===== config.mk =====
export PLATFORM = asap7
export DESIGN_NAME = gpu_rect_raster
export DESIGN_NICKNAME = d
export VERILOG_FILES = /design/src/rtl/gpu_pkg.sv /design/src/rtl/gpu_rect_clip.sv /design/src/rtl/gpu_rect_raster.sv
export SDC_FILE = /design/constraint.sdc
export NUM_CORES = 1
export LEC_CHECK = 0
export BUFFER_PORTS_ARGS = -buffer_cell BUFx2_ASAP7_75t_R
export CORE_MARGIN = 1
export CORE_UTILIZATION = 39
export CORNER = TC
export CTS_BUF_LIST = BUFx2_ASAP7_75t_R BUFx4_ASAP7_75t_R BUFx8_ASAP7_75t_R
export CTS_CLUSTER_DIAMETER = 40
export DETAILED_ROUTE_END_ITERATION = 8
export REMOVE_ABC_BUFFERS = 1
export SETUP_SLACK_MARGIN = 40.0
export SYNTH_ARGS = -nofsm -noshare
export SYNTH_HDL_FRONTEND = slang
export SYNTH_SLANG_ARGS = --single-unit

===== constraint.sdc =====
# times in ps, capacitances in fF
create_clock -name clk -period 340 [get_ports clk]
set_input_delay 68 -clock clk [delete_from_list [all_inputs] [get_ports clk]]
set_output_delay 68 -clock clk [all_outputs]
set_load 5 [all_outputs]

===== src/rtl/gpu_pkg.sv =====
// Shared GPU definitions: raster FSM states and default screen geometry.
package gpu_pkg;

  localparam int SCREEN_W_DEF = 320;
  localparam int SCREEN_H_DEF = 240;

  typedef enum logic [1:0] {
    IDLE,
    RUN,
    DONE
  } rast_state_e;

endpackage


===== src/rtl/gpu_rect_clip.sv =====
// Rectangle corner normalisation and clamping to the visible screen.
module gpu_rect_clip #(
  parameter int SCREEN_W = 320,
  parameter int SCREEN_H = 240,
  parameter int XW       = $clog2(SCREEN_W),
  parameter int YW       = $clog2(SCREEN_H)
) (
  input  logic [XW-1:0] x1,
  input  logic [XW-1:0] x2,
  input  logic [YW-1:0] y1,
  input  logic [YW-1:0] y2,
  output logic [XW-1:0] xmin,
  output logic [XW-1:0] xmax,
  output logic [YW-1:0] ymin,
  output logic [YW-1:0] ymax,
  output logic          empty
);

  localparam logic [XW-1:0] XLIM = XW'(SCREEN_W - 1);
  localparam logic [YW-1:0] YLIM = YW'(SCREEN_H - 1);

  logic [XW-1:0] xhi;
  logic [YW-1:0] yhi;

  assign xmin = (x1 < x2) ? x1 : x2;
  assign xhi  = (x1 < x2) ? x2 : x1;
  assign ymin = (y1 < y2) ? y1 : y2;
  assign yhi  = (y1 < y2) ? y2 : y1;

  assign xmax = (xhi > XLIM) ? XLIM : xhi;
  assign ymax = (yhi > YLIM) ? YLIM : yhi;

  // Fully off-screen rectangles produce no pixels at all.
  assign empty = (xmin > XLIM) || (ymin > YLIM);

endmodule


===== src/rtl/gpu_rect_raster.sv =====
// Axis-aligned rectangle rasteriser: solid or outline, row-major pixel stream.
module gpu_rect_raster
  import gpu_pkg::*;
#(
  parameter  int SCREEN_W = SCREEN_W_DEF,
  parameter  int SCREEN_H = SCREEN_H_DEF,
  localparam int XW       = $clog2(SCREEN_W),
  localparam int YW       = $clog2(SCREEN_H)
) (
  input  logic          clk,
  input  logic          n_rst,
  input  logic          cmd_valid_i,
  output logic          cmd_ready_o,
  input  logic [XW-1:0] x1_i,
  input  logic [XW-1:0] x2_i,
  input  logic [YW-1:0] y1_i,
  input  logic [YW-1:0] y2_i,
  input  logic          mode_i,
  input  logic          abort_i,
  output logic          pix_valid_o,
  input  logic          pix_ready_i,
  output logic [XW-1:0] x_o,
  output logic [YW-1:0] y_o,
  output logic          pix_last_o,
  output logic          busy_o,
  output logic          done_o
);

  rast_state_e   state_q, state_d;
  logic [XW-1:0] xmin_q, xmax_q, x_q, x_d;
  logic [YW-1:0] ymin_q, ymax_q, y_q, y_d;
  logic          mode_q;
  logic          load;

  logic [XW-1:0] c_xmin, c_xmax;
  logic [YW-1:0] c_ymin, c_ymax;
  logic          c_empty;

  gpu_rect_clip #(
    .SCREEN_W (SCREEN_W),
    .SCREEN_H (SCREEN_H),
    .XW       (XW),
    .YW       (YW)
  ) u_clip (
    .x1    (x1_i),
    .x2    (x2_i),
    .y1    (y1_i),
    .y2    (y2_i),
    .xmin  (c_xmin),
    .xmax  (c_xmax),
    .ymin  (c_ymin),
    .ymax  (c_ymax),
    .empty (c_empty)
  );

  logic fire, last, wrap, jump, interior;

  assign cmd_ready_o = (state_q == IDLE);
  assign pix_valid_o = (state_q == RUN);
  assign busy_o      = (state_q == RUN);
  assign done_o      = (state_q == DONE);
  assign x_o         = x_q;
  assign y_o         = y_q;

  assign fire     = pix_valid_o & pix_ready_i;
  assign last     = (x_q == xmax_q) && (y_q == ymax_q);
  assign interior = (y_q != ymin_q) && (y_q != ymax_q);
  assign wrap     = (x_q == xmax_q) && !last;
  // Outline interior rows skip straight from the left edge to the right.
  assign jump     = mode_q && interior &&
                    (x_q == xmin_q) && (x_q != xmax_q);

  assign pix_last_o = pix_valid_o & last;

  always_comb begin
    state_d = state_q;
    x_d     = x_q;
    y_d     = y_q;
    load    = 1'b0;
    unique case (state_q)
      IDLE: begin
        if (cmd_valid_i) begin
          if (c_empty) begin
            state_d = DONE;
          end else begin
            state_d = RUN;
            load    = 1'b1;
            x_d     = c_xmin;
            y_d     = c_ymin;
          end
        end
      end
      RUN: begin
        if (abort_i) begin
          state_d = IDLE;
        end else if (fire) begin
          unique case (1'b1)
            last: state_d = DONE;
            wrap: begin
              x_d = xmin_q;
              y_d = y_q + YW'(1);
            end
            jump:    x_d = xmax_q;
            default: x_d = x_q + XW'(1);
          endcase
        end
      end
      DONE:    state_d = IDLE;
      default: state_d = IDLE;
    endcase
  end

  always_ff @(posedge clk or negedge n_rst) begin
    if (!n_rst) begin
      state_q <= IDLE;
      x_q     <= '0;
      y_q     <= '0;
      xmin_q  <= '0;
      xmax_q  <= '0;
      ymin_q  <= '0;
      ymax_q  <= '0;
      mode_q  <= 1'b0;
    end else begin
      state_q <= state_d;
      x_q     <= x_d;
      y_q     <= y_d;
      if (load) begin
        xmin_q <= c_xmin;
        xmax_q <= c_xmax;
        ymin_q <= c_ymin;
        ymax_q <= c_ymax;
        mode_q <= mode_i;
      end
    end
  end

endmodule

[Word level (Yosys, flattened, before mapping)]
Index checks and enable logic that the tools add are counted.
Operators by class
  $lt $le $gt $ge: 6
  muxes and demuxes: 27
  add/sub/neg operators: 2
  bitwise logic cells: 2
  equal/unequal tests: 16
  reductions and logical operators: 13
Operators by type and width (count)
  $mux 8: 8
  $mux 9: 7
  $pmux 9 s3: 1
  $eq 9x9->1: 2
  $gt 9x9->1 const B: 2
  $pmux 9 s2: 1
  $gt 8x8->1 const B: 2
  $ne 8x8->1: 2
  $pmux 8 s2: 1
  $reduce_and 6->1: 2
  $mux 2: 5
  $add 9x1->9 const B: 1
  $lt 9x9->1: 1
  $ne 9x9->1: 1
  $add 8x1->8 const B: 1
  $eq 8x8->1: 1
  $lt 8x8->1: 1
  $ne 2x2->1 const B: 4
  $logic_and 1x1->1: 6
  $ne 3x2->1 const B: 2
  $ne 2x1->1 const B: 2
  $pmux 2 s2: 1
  $mux 1: 3
  $reduce_and 3->1: 1
  7 further kinds: 8
Word-level totals
  logic and storage cells: 74
  input port bits: 40
  output and inout port bits: 22
  register bits after elaboration: 54

[Longest topological paths before layout]
Gate-level depths: netlist of run 1.
  depth after elaboration: 9
  gate-level depth with buffers: 11
  mapped depth without buffers: 8

[Hierarchy]
A second synthesis of run 1 with hierarchy kept.
Unflattened totals
  cells, all modules: 494
  area total of the unflattened synthesis: 64.137 um^2
By module, submodules not included
  gpu_rect_raster: seq. area each 20.470 um^2, cells an instance 334, area each 48.304 um^2, times used 1
  gpu_rect_clip: seq. area each 0.000 um^2, cells an instance 160, area each 15.834 um^2, times used 1

[Worst setup path before layout of run 1]
No wires, ideal clock.
  kind: reg2reg
  start point: register x_q[3] (netlist: x_o[3])
  end point: register x_q[7] (netlist: x_o[7])
  arrival: 352.7 ps
  setup slack: -38.9 ps
  cell stages (with the launch flop): 10
  required time: 313.9 ps
  period minus slack after synthesis: 378.9 ps
  cells stage by stage: DFFASRHQNx1 > INVx3 > AO222x2 > OR4x1 > OR5x1 > BUFx3 > OA211x2 > OA21x2 > OA211x2 > AOI21x1
On the way
  longest elaborated chain between the ends: 8
RTL lines
  start: declaration: line gpu_rect_raster.sv:30  | logic [XW-1:0] xmin_q, xmax_q, x_q, x_d;
  start signal: assignment: line gpu_rect_raster.sv:116  | x_q <= '0;
  start signal: assignment: line gpu_rect_raster.sv:125  | x_q <= x_d;
  parallel branches: the longest is 8 deep, another holds $add 9x1->9
Parallel ways; which one is timed is not known. The select of a mux whose other input is x is not followed.
A chain may end at the register's enable or synchronous reset.

[Worst setup path after layout of run 1]
  start point: register xmax_q[5]
  end point: output port pix_last_o
On the way
  longest elaborated chain between the ends: 3
RTL lines
  start: declaration: line gpu_rect_raster.sv:30
  start signal: assignment: line gpu_rect_raster.sv:129  | xmax_q <= c_xmax;
  $eq 9x9->1: line gpu_rect_raster.sv:66  | assign last = (x_q == xmax_q) && (y_q == ymax_q);
  $logic_and 1x1->1: line gpu_rect_raster.sv:66
  $and 1x1->1: line gpu_rect_raster.sv:73  | assign pix_last_o = pix_valid_o & last;
  end: declaration: line gpu_rect_raster.sv:24  | output logic pix_last_o,
No other way between the ends.

==> results.sh, run 1 <==
export IMPL_outcome="finished, violations left"
export IMPL_failed_checks="setup timing"
export IMPL_cts_tree="built"
export IMPL_num_vias=5943
export IMPL_max_freq_mhz=2590
export IMPL_critPathTopFamily="simple AND/OR/NAND/NOR gates"
export IMPL_synthToLayoutAreaGrowth_pct=40.9
export IMPL_hold_viol_final=0
export IMPL_worst_ep_required_time_ps=272
export IMPL_drt_iter0_drc=124
export IMPL_hp_class="in2reg"
export IMPL_route_m4_wl_um=189
export IMPL_seqCellArea_um2=20.5
export IMPL_fin_nets=816
export IMPL_switchingPower_mw=0.714
export IMPL_worst_path_buf_inv=2
export IMPL_grt_first_pass_wirelength_um=2790
export IMPL_diodes=0
export IMPL_fin_cells=873
export IMPL_end_kind="primary output"
export IMPL_synth_seq_area_share_pct=30.6
export IMPL_setup_slack_ps=-46.7
export IMPL_row_count=48
export IMPL_drive_gt1_share_pct=50.8
export IMPL_finalCriticalPeriod_ps=387
export IMPL_die_area_um2=228
export IMPL_initial_core_util_pct=39.6
export IMPL_ys_ff_latch=54
export IMPL_crit_chain="XOR2x2 -> AO221x1 -> OR4x2 -> OR3x1 -> INVx1 -> BUFx3"
export IMPL_cts_path_max_buffers=2
export IMPL_irDropWorstVdd_mv=4.13
export IMPL_tightest_slew_ps=187
export IMPL_placedCellCount=838
export IMPL_overflow=0
export IMPL_critical_path_class="reg2out"
export IMPL_finalInstanceArea_um2=94.2
export IMPL_fin_skew_ps=4.59
export IMPL_synth_cell_area_um2=66.8
export IMPL_critPathMaxStageDelay_ps=71
export IMPL_maxSlewHeadroom_pct=41.7
export IMPL_clkPwrFrac_pct=5.6
export IMPL_fill_cells=920
export IMPL_die_x_um=15.1
export IMPL_crit_arrival_ps=319
export IMPL_die_height_um=15.1
export IMPL_powerDensity_nw_per_um2=18600
export IMPL_clock_latency_ps=62
export IMPL_htree_levels=2
export IMPL_path_clk_slew_ps=32
export IMPL_grt_usage_pct=9.70
export IMPL_root_buffer="BUFx4"
export IMPL_sw_frac_of_total_pct=40.7
export IMPL_synthCells=515
export IMPL_ios=62
export IMPL_combPwrFrac_pct=71.3
export IMPL_drtPass1Iterations=4
export IMPL_power_frac_seq_pct=23.2
export IMPL_dp_hpwl_um=1340
export IMPL_wl_m3_um=878
export IMPL_power_internal_mw=1.04
export IMPL_start_kind="flip-flop"
export IMPL_slew_viol_final=0
export IMPL_drc=0
export IMPL_clkSinkCount=54
export IMPL_cap_violations=0
export IMPL_routedWlPerCell_um=2.07
export IMPL_avgViaCountPerCell=6.81
export IMPL_gp_congestion=0.554
export IMPL_rsz0062_at_grt="yes"
export IMPL_numCtsBuffers=5
export IMPL_core_area_um2=169
export IMPL_grt_max_degree=55
export IMPL_m2_length_um=694
export IMPL_placed_cell_area_um2=86.9
export IMPL_cp_slowest_cell="DFFASRHQNx1"
export IMPL_synth_cell_types=42
export IMPL_setup_viol=8
export IMPL_synth_avg_cell_area_um2=0.130
export IMPL_cts_hold_buf=0
export IMPL_yosys_warnings=1
export IMPL_period_share_pct=114
export IMPL_leakage_nw=79.2
export IMPL_p_total_mw=1.75
export IMPL_cp_max_fo=2
export IMPL_port_buffers=61
export IMPL_detail_route_antenna_nets=0
export IMPL_grt_pass1_vias=5386
export IMPL_multi_input_area_um2=43.1
export IMPL_wl_um=1810
## routing by layer
metal | part of all wire, % | global-route usage [%] | vias up
M6 | 0 | 0 | 0
M2 | 38 | 23.6 | 3272
M4 | 10 | 2.26 | 46
M5 | 2.4 | 1.92 | 0
M7 | 0 | 0 | -
M1 | - | - | 2266
M3 | 49 | 19.3 | 359
## Yosys cell counts
library cell / n / share of area, %
AO21x1: 64 / 8.4
INVx1: 58 / 3.8
DFFASRHQNx1: 54 / 31
NAND2x1: 35 / 4.6
OA21x2: 28 / 4.3
AND2x2: 26 / 3.4
OR3x1: 26 / 3.4
XNOR2x2: 25 / 6.0
OA211x2: 24 / 4.2
NOR2x1: 23 / 3.0
BUFx2: 18 / 2.0
AND3x1: 17 / 2.2
AOI21x1: 16 / 2.8
XOR2x2: 9 / 2.2
AND4x1: 8 / 1.2
AOI22x1: 7 / 1.5
OAI22x1: 7 / 1.5
AO22x1: 6 / 1.2
AOI211x1: 6 / 1.6
OAI21x1: 6 / 1.0
OR4x1: 6 / 0.92
AO31x2: 5 / 1.7
BUFx3: 5 / 0.65
OR2x2: 5 / 0.65
BUFx6f: 4 / 0.87
XNOR2x1: 4 / 1.0
NOR3x1: 3 / 0.72
OA222x2: 3 / 0.79
AO221x1: 2 / 0.44
AO32x1: 2 / 0.35
AOI221x1: 2 / 0.61
AO211x2: 1 / 0.35
AO21x2: 1 / 0.15
AO222x2: 1 / 0.26
AO22x2: 1 / 0.22
INVx3: 1 / 0.11
NAND2x2: 1 / 0.22
NAND3x1: 1 / 0.24
OA22x2: 1 / 0.22
OA31x2: 1 / 0.33
OR5x1: 1 / 0.17
TIEHIx1: 1 / 0.065
## flip-flops by register name, indices dropped and copies added (netlist names)
name	flops
x_o	9
xmax_q	9
xmin_q	9
y_o	8
ymax_q	8
ymin_q	8
state_q	2
mode_q	1
## logic make-up (layout without fill, tap and decap cells)
logic type      Yosys count  count (layout)  share of synthesized area, %
compound gates          184             185                          31.9
simple gates            152             153                          20.8
buf+inv                  86             293                          7.40
flops                    54              54                          30.6
xor+xnor                 38              38                          9.21
other cells               1              54                        0.0654
## path summary, 6_finish.rpt
| check | from | cells after the start | slack [ps] | end |
|---|---|---|---|---|
| worst max-delay path | xmax_q[5] | 6 | -47 | pix_last_o |
| worst min-delay path | mode_i | 2 | 23 | mode_q |
| worst max register to register | xmax_q[5] | 11 | -34 | x_o[8] |
| worst min register to register | x_o[6] | 1 | 69 | x_o[6] |
| max in group asynchronous | n_rst | 2 | 250 | y_o[7] |
| min in group asynchronous | n_rst | 2 | 37 | xmin_q[3] |
## what timing repair did
action,in CTS,in global routing
setup buffers,12,8
endpoints found under the setup margin,53,58
pin swaps,47,28
cloned,7,0
resized for setup,58,38
## power groups by stage
stage	Sequential [mW]	Clock, mW	Combinational [mW]
floorplan	0.436	0	0.721
global placement	0.416	0	1.11
detailed placement	0.416	0	1.12
CTS	0.407	0.0973	1.20
global route	0.412	0.104	1.29
finish	0.406	0.0975	1.25
## worst reg2reg max path, delay by kind of cell, from the launching register on
kind                   cells  stage delay, ps
flip-flops                 1              71
XOR/XNOR                   1              34
AO/OA/AOI/OAI              5             123
buffers and inverters      3              57
AND/OR/NAND/NOR            2              74
## layout make-up
| type | instances | share of cell area (%) |
|---|---|---|
| multi-input combinational | 376 | 45.8 |
| timing repair buffer | 226 | 23.4 |
| sequential | 54 | 21.7 |
| tap | 96 | 2.97 |
| inverter | 59 | 2.79 |
| tie | 54 | 2.51 |
| clock buffer | 5 | 0.542 |
| clock inverter | 3 | 0.263 |
## placed cells by master (no fill, tap or decap), types with 3 or more instances in the layout
master,count
BUFx3,143
AO21x1,63
INVx1,57
DFFASRHQNx1,54
TIEHIx1,54
BUFx2,47
OA21x2,28
OR3x1,26
XNOR2x2,25
AND2x2,24
OA211x2,24
BUFx6f,24
NOR2x1,22
NAND2x2,20
AND3x1,17
NAND2x1,16
AOI21x1,16
XOR2x2,9
BUFx12f,8
AND4x1,7
AOI22x1,7
OAI22x1,7
AO31x2,6
AOI211x1,6
OAI21x1,6
AO22x1,5
OR2x2,5
BUFx4,5
XNOR2x1,4
OR4x1,4
BUFx4f,4
OA222x2,3
NOR3x1,3
## per-stage QoR
step | utilization (%) | TNS, ps | hold slack, ps | setup slack, ps
2_1_floorplan | - | -9133 | 46.8 | -268
3_3_place_gp | 51.5 | -1988 | 70.4 | -45.4
3_5_place_dp | 51.5 | -2107 | 70.8 | -48.4
4_1_cts | 54.4 | -205 | 22.7 | -45.7
5_1_grt | 55.8 | -306 | 20.2 | -54.5
6_report | 55.8 | -246 | 22.9 | -46.7
Power figures use the tool's default switching activity.
==> run 2, diff against run 1 <==
--- a/config.mk
+++ b/config.mk
@@ -9,7 +9,7 @@
 export CORE_MARGIN = 1
 export CORE_UTILIZATION = 39
 export CORNER = TC
-export CTS_BUF_LIST = BUFx2_ASAP7_75t_R BUFx4_ASAP7_75t_R BUFx8_ASAP7_75t_R
+export CTS_BUF_LIST = BUFx8_ASAP7_75t_R
 export CTS_CLUSTER_DIAMETER = 40
 export DETAILED_ROUTE_END_ITERATION = 8
 export REMOVE_ABC_BUFFERS = 1
==> run 2 against run 1 <==
Against the previous run:
- the flow still finishes with violations (setup timing)
- clock-buffer cell count did not move
- final area grew 1.5%
- sequential power up 1%
- combinational power hardly changed
- clock power up 25%
- fmax rose by 4.1%
- register-to-register slack improved by 7 ps
- worst hold slack better by 15 ps
- total power is 2.2% higher
- sequential cell count unchanged
- global-route usage is 0.26 points lower
- sequential share of layout area shrank 0.32 points
- critical endpoint unchanged
==> results.sh, run 2 (synthesized netlist as in run 1, its figures left out) <==
export IMPL_outcome="finished, violations left"
export IMPL_failed_checks="setup timing"
export IMPL_finalInstanceArea_um2=95.5
export IMPL_overflow=0
export IMPL_grt_max_degree=55
export IMPL_critPathTopFamily="simple AND/OR/NAND/NOR gates"
export IMPL_drtPass1Iterations=3
export IMPL_max_freq_mhz=2690
export IMPL_switchingPower_mw=0.718
export IMPL_root_buffer="BUFx8"
export IMPL_crit_chain="XOR2x2 -> AO221x1 -> OR4x2 -> OR3x1 -> INVx1 -> BUFx3"
export IMPL_hp_class="in2reg"
export IMPL_tightest_slew_ps=185
export IMPL_clock_latency_ps=51
export IMPL_maxSlewHeadroom_pct=42.2
export IMPL_fin_nets=823
export IMPL_clkPwrFrac_pct=6.8
export IMPL_diodes=0
export IMPL_num_vias=5901
export IMPL_setup_viol=8
export IMPL_cp_slowest_cell="DFFASRHQNx1"
export IMPL_wl_um=1790
export IMPL_die_height_um=15.1
export IMPL_fin_skew_ps=3.70
export IMPL_path_clk_slew_ps=20
export IMPL_slew_viol_final=0
export IMPL_cts_tree="built"
export IMPL_cts_path_max_buffers=2
export IMPL_cap_violations=0
export IMPL_cts_hold_buf=0
export IMPL_finalCriticalPeriod_ps=372
export IMPL_gp_congestion=0.554
export IMPL_drc=0
export IMPL_period_share_pct=109
export IMPL_row_count=48
export IMPL_cp_max_fo=2
export IMPL_placed_cell_area_um2=86.9
export IMPL_power_internal_mw=1.07
export IMPL_initial_core_util_pct=39.6
export IMPL_start_kind="flip-flop"
export IMPL_numCtsBuffers=5
export IMPL_power_frac_seq_pct=22.9
export IMPL_worst_ep_required_time_ps=272
export IMPL_critical_path_class="reg2out"
export IMPL_drive_gt1_share_pct=52.2
export IMPL_grt_usage_pct=9.43
export IMPL_clkSinkCount=54
export IMPL_detail_route_antenna_nets=0
export IMPL_irDropWorstVdd_mv=4.52
export IMPL_synthToLayoutAreaGrowth_pct=43.0
export IMPL_sw_frac_of_total_pct=40.1
export IMPL_grt_pass1_vias=5361
export IMPL_dp_hpwl_um=1340
export IMPL_avgViaCountPerCell=6.71
export IMPL_critPathMaxStageDelay_ps=68
export IMPL_combPwrFrac_pct=70.3
export IMPL_ios=62
export IMPL_fill_cells=916
export IMPL_end_kind="primary output"
export IMPL_setup_slack_ps=-31.5
export IMPL_final_common_cell="BUFx3"
export IMPL_fin_util_pct=56.6
export IMPL_hold_viol_final=0
export IMPL_powerDensity_nw_per_um2=18800
export IMPL_grt_first_pass_wirelength_um=2740
export IMPL_htree_levels=2
export IMPL_leakage_nw=80.8
export IMPL_layout_common_cells="BUFx3 (149), AO21x1 (63), INVx1 (56)"
export IMPL_die_x_um=15.1
export IMPL_port_buffers=61
export IMPL_core_area_um2=169
export IMPL_crit_arrival_ps=304
export IMPL_rsz0062_at_grt="yes"
export IMPL_worst_path_buf_inv=2
export IMPL_die_area_um2=228
export IMPL_routedWlPerCell_um=2.03
export IMPL_fin_hold_ws_ps=38.3
export IMPL_drt_iter0_drc=121
[run 2: cell count changes in the layout (fill, tap and decap cells not counted), moves of 2 or more]
cell,delta
AND3x1,-4
AND3x4,+4
BUFx4,-5
BUFx3,+6
BUFx6f,-2
BUFx2,+4
BUFx8,+5
[run 2: worst register-to-register path, stage delays in order (launching register included)]
cell and delay [ps]:
DFFASRHQNx1 67, BUFx3 27, XNOR2x2 29, NAND2x1 11, OR4x1 46, OR5x1 63
OA211x2 39, OA21x2 19, OA211x2 33, AOI21x1 14
[run 2: path summary, 6_finish.rpt]
check | from | end | slack [ps] | cells past startpoint
max in group asynchronous | n_rst | y_o[1] | 237 | 2
hold / removal | mode_i | mode_q | 38 | 2
setup reg to reg | x_o[4] | x_o[7] | -26 | 9
setup / recovery | xmax_q[5] | pix_last_o | -32 | 6
hold reg to reg | x_o[6] | x_o[6] | 70 | 1
min in group asynchronous | n_rst | xmin_q[3] | 50 | 2
[run 2: cell type report]
type / count / area, um2 / share of cell area, %
tie: 54 / 2.36 / 2.47
inverter: 59 / 2.64 / 2.76
multi-input combinational: 376 / 43.7 / 45.8
tap: 96 / 2.80 / 2.93
clock inverter: 3 / 0.248 / 0.259
clock buffer: 5 / 0.875 / 0.916
timing repair buffer: 233 / 22.4 / 23.5
sequential: 54 / 20.5 / 21.4
[run 2: power by group through the flow]
stage          Combinational (mW)  Sequential, mW  Clock, mW
3_5_place_dp                 1.12           0.416          0
5_1_grt                      1.31           0.415      0.130
2_1_floorplan               0.721           0.436          0
4_1_cts                      1.20           0.410      0.123
3_3_place_gp                 1.11           0.416          0
6_report                     1.26           0.410      0.122
[run 2: stage by stage]
step | total power, mW | setup WS [ps] | instances | setup TNS (ps)
2_1_floorplan | 1.16 | -268 | 541 | -9133
3_3_place_gp | 1.52 | -45.4 | 838 | -1988
3_5_place_dp | 1.53 | -48.4 | 838 | -2107
4_1_cts | 1.73 | -32.2 | 865 | -169
5_1_grt | 1.85 | -39.3 | 880 | -243
6_report | 1.79 | -31.5 | 880 | -190
[run 2: per-layer routing]
layer / global-route usage, % / wire length (um) / vias up
M7: 0 / 0 / -
M6: 0 / 0 / 0
M5: 1.70 / 38 / 2
M4: 2.11 / 168 / 46
M3: 19.0 / 867 / 316
M2: 23.0 / 711 / 3257
M1: - / - / 2280
[run 2: what timing repair did]
action | 4_1_cts | 5_1_grt
endpoints found under the setup margin | 56 | 58
gates cloned | 6 | 1
pin swaps | 45 | 30
setup buffers | 13 | 14
resized for setup | 58 | 33
==> run 3, diff against run 2 <==
--- a/config.mk
+++ b/config.mk
@@ -5,6 +5,7 @@
 export SDC_FILE = /design/constraint.sdc
 export NUM_CORES = 1
 export LEC_CHECK = 0
+export ABC_AREA = 1
 export BUFFER_PORTS_ARGS = -buffer_cell BUFx2_ASAP7_75t_R
 export CORE_MARGIN = 1
 export CORE_UTILIZATION = 39
@@ -12,8 +13,10 @@
 export CTS_BUF_LIST = BUFx8_ASAP7_75t_R
 export CTS_CLUSTER_DIAMETER = 40
 export DETAILED_ROUTE_END_ITERATION = 8
+export HOLD_SLACK_MARGIN = 5.0
 export REMOVE_ABC_BUFFERS = 1
 export SETUP_SLACK_MARGIN = 40.0
+export SKIP_CTS_REPAIR_TIMING = 1
 export SYNTH_ARGS = -nofsm -noshare
 export SYNTH_HDL_FRONTEND = slang
 export SYNTH_SLANG_ARGS = --single-unit
==> run 3 against run 2 <==
Against the previous run:
- the flow still finishes with violations (setup timing)
- clock skew decreased by 0.13 ps
- routed wire length decreased by 1.5%
- non-clock buffer count fell by 9
- fmax up 2.0%
- global-route usage decreased by 1.5 points
- worst hold slack worse by 11 ps
- critical path type unchanged
==> results.sh, run 3 <==
export IMPL_outcome="finished, violations left"
export IMPL_failed_checks="setup timing"
export IMPL_final_common_cell="BUFx3"
export IMPL_critical_path_class="reg2out"
export IMPL_gr_usage_m4_pct=1.77
export IMPL_critPathTopFamily="simple AND/OR/NAND/NOR gates"
export IMPL_cap_violations=0
export IMPL_hp_class="in2async"
export IMPL_synthTopCellsByCount="NOR2x1 (100), NAND2x1 (81), INVx1 (66)"
export IMPL_gp_congestion=0.563
export IMPL_r2r_start="x_o[5]"
export IMPL_fin_util_pct=53.9
export IMPL_crit_start="x_o[5]"
export IMPL_cp_slowest_cell="DFFASRHQNx1"
export IMPL_max_freq_mhz=2750
export IMPL_routedWlPerCell_um=1.77
export IMPL_ios=62
export IMPL_cp_max_fo=3
export IMPL_htree_levels=2
export IMPL_ys_ff_latch=54
export IMPL_rsz0062_at_grt="yes"
export IMPL_yosys_warnings=1
export IMPL_setup_viol=10
export IMPL_leakage_nw=83.5
export IMPL_dp_hpwl_um=1360
export IMPL_fin_hold_ws_ps=26.9
export IMPL_crit_arrival_ps=296
export IMPL_diodes=0
export IMPL_hold_viol_final=0
export IMPL_synth_seq_area_share_pct=26.3
export IMPL_drc=0
export IMPL_detail_route_antenna_nets=0
export IMPL_die_area_um2=260
export IMPL_port_buffers=61
export IMPL_numCtsBuffers=5
export IMPL_avgViaCountPerCell=6.17
export IMPL_tightest_slew_ps=98.6
export IMPL_end_kind="primary output"
export IMPL_worst_path_buf_inv=2
export IMPL_async_reset_ff_share_pct=100
export IMPL_synthSimpleGateAreaFrac_pct=33.1
export IMPL_slew_viol_final=0
export IMPL_overflow=0
export IMPL_row_count=52
export IMPL_ys_top_cells_by_area="DFFASRHQNx1 (26%), NOR2x1 (11%), NAND2x1 (9.1%), OAI21x1 (8.1%), XOR2x2 (7.0%)"
export IMPL_synth_top_cell_by_area="DFFASRHQNx1"
export IMPL_die_x_um=16.1
export IMPL_yosysMostFrequentCell="NOR2x1"
export IMPL_initial_core_util_pct=39.4
export IMPL_critPathMaxStageDelay_ps=70
export IMPL_synth_comb_area_leader="simple AND/OR/NAND/NOR gates"
export IMPL_synth_compound_area_share_pct=22.1
export IMPL_grt_usage_pct=7.95
export IMPL_cts_path_max_buffers=2
export IMPL_fin_nets=931
export IMPL_yosys_most_used_dff="DFFASRHQNx1"
export IMPL_wl_um=1760
export IMPL_drt_iter0_drc=117
export IMPL_fin_skew_ps=3.57
export IMPL_crit_cells=8
export IMPL_drive_gt1_share_pct=40.7
export IMPL_synth_avg_cell_area_um2=0.124
export IMPL_synthToLayoutAreaGrowth_pct=36.8
export IMPL_crit_chain="XOR2x2 -> OR3x1 -> NOR2x1 -> NAND2x1 -> INVx2 -> NAND2x2 -> NOR2x2 -> BUFx6f"
export IMPL_synth_cell_types=31
export IMPL_worst_ep_required_time_ps=272
export IMPL_core_area_um2=198
export IMPL_synthAdderAreaFrac_pct=0
export IMPL_yosys_area_share_xor_xnor_pct=10.8
export IMPL_m2_usage_pct=19.2
export IMPL_use_m3_pct=15.8
export IMPL_grt_first_pass_wirelength_um=2700
export IMPL_clkSinkCount=54
export IMPL_finalCriticalPeriod_ps=364
export IMPL_r2r_worst_path_cells=14
export IMPL_reg2reg_slack_ps=-13
export IMPL_period_share_pct=107
export IMPL_top_usage_layer="M2"
export IMPL_maxSlewHeadroom_pct=69.2
export IMPL_clock_latency_ps=52
export IMPL_synth_cell_area_um2=77.9
export IMPL_powerDensity_nw_per_um2=17000
export IMPL_root_buffer="BUFx8"
export IMPL_start_kind="flip-flop"
export IMPL_num_vias=6142
export IMPL_netlist_area_leader_share_pct=26.3
export IMPL_setup_slack_ps=-24.3
export IMPL_r2r_end="x_o[8]"
export IMPL_layout_common_cells="BUFx3 (135), NOR2x1 (81), NAND2x1 (73)"
export IMPL_synthCells=631
export IMPL_die_height_um=16.1
export IMPL_irDropWorstVdd_mv=4.96
export IMPL_drtPass1Iterations=4
export IMPL_grt_max_degree=36
export IMPL_crit_path_end="pix_last_o"
export IMPL_path_clk_slew_ps=20
export IMPL_grt_pass1_vias=5685
export IMPL_cts_tree="built"
[run 3: cell count changes after synthesis, moves of 11 or more]
cell / change
OAI21x1: +48
OR3x1: -18
NAND3x1: +22
AND2x2: -19
XNOR2x2: -11
AOI21x1: +14
NOR2x1: +77
OA211x2: -24
OA21x2: -25
NAND2x1: +46
NAND2x2: +12
XOR2x2: +25
INVx2: +14
[run 3: worst min path at each step]
stage / slack (ps) / end / cells past startpoint
final: 27 / xmax_q[0] / 1
after global routing: 28 / xmax_q[0] / 1
after CTS: 27 / xmax_q[0] / 1
after detailed placement: 59 / ymax_q[2] / 1
after global placement: 59 / ymax_q[3] / 1
after floorplan: 47 / mode_q / 0
[run 3: final cells by class]
class,instances,area (um2)
fillers,1061,91.2
multi-input cells,470,53.3
inverters,82,4.04
clock buffers,5,0.875
flip-flops and latches,54,20.5
repair buffers,224,22.3
clock inverters,3,0.306
well taps,104,3.03
tie cells,54,2.36
[run 3: through the flow]
| stage | power, mW | std cells | instance area, um2 | setup TNS [ps] | worst slack (ps) |
|---|---|---|---|---|---|
| after floorplan | 1.27 | 660 | 78.2 | -11171 | -271 |
| after global placement | 1.54 | 949 | 97.5 | -1862 | -42.3 |
| after detailed placement | 1.54 | 949 | 97.5 | -2151 | -48.0 |
| after CTS | 1.67 | 957 | 98.7 | -69.6 | -43.6 |
| after global routing | 1.88 | 996 | 107 | -176 | -33.8 |
| final | 1.81 | 996 | 107 | -79.3 | -24.3 |
[run 3: report_power, final]
part	internal, mW	total, mW	switching, mW
clock network	0.0562	0.129	0.0725
logic	0.630	1.29	0.662
registers	0.309	0.391	0.0824
[run 3: kinds of logic after synthesis]
group           after synthesis
compound gates              160
simple gates                258
flops                        54
buf+inv                     106
xor+xnor                     52
other cells                   1
[run 3: per-layer routing]
layer	wire (um)	share of wire [%]
M3	875	50
M6	0	0
M7	0	0
M2	701	40
M4	131	7.4
M5	52	3.0
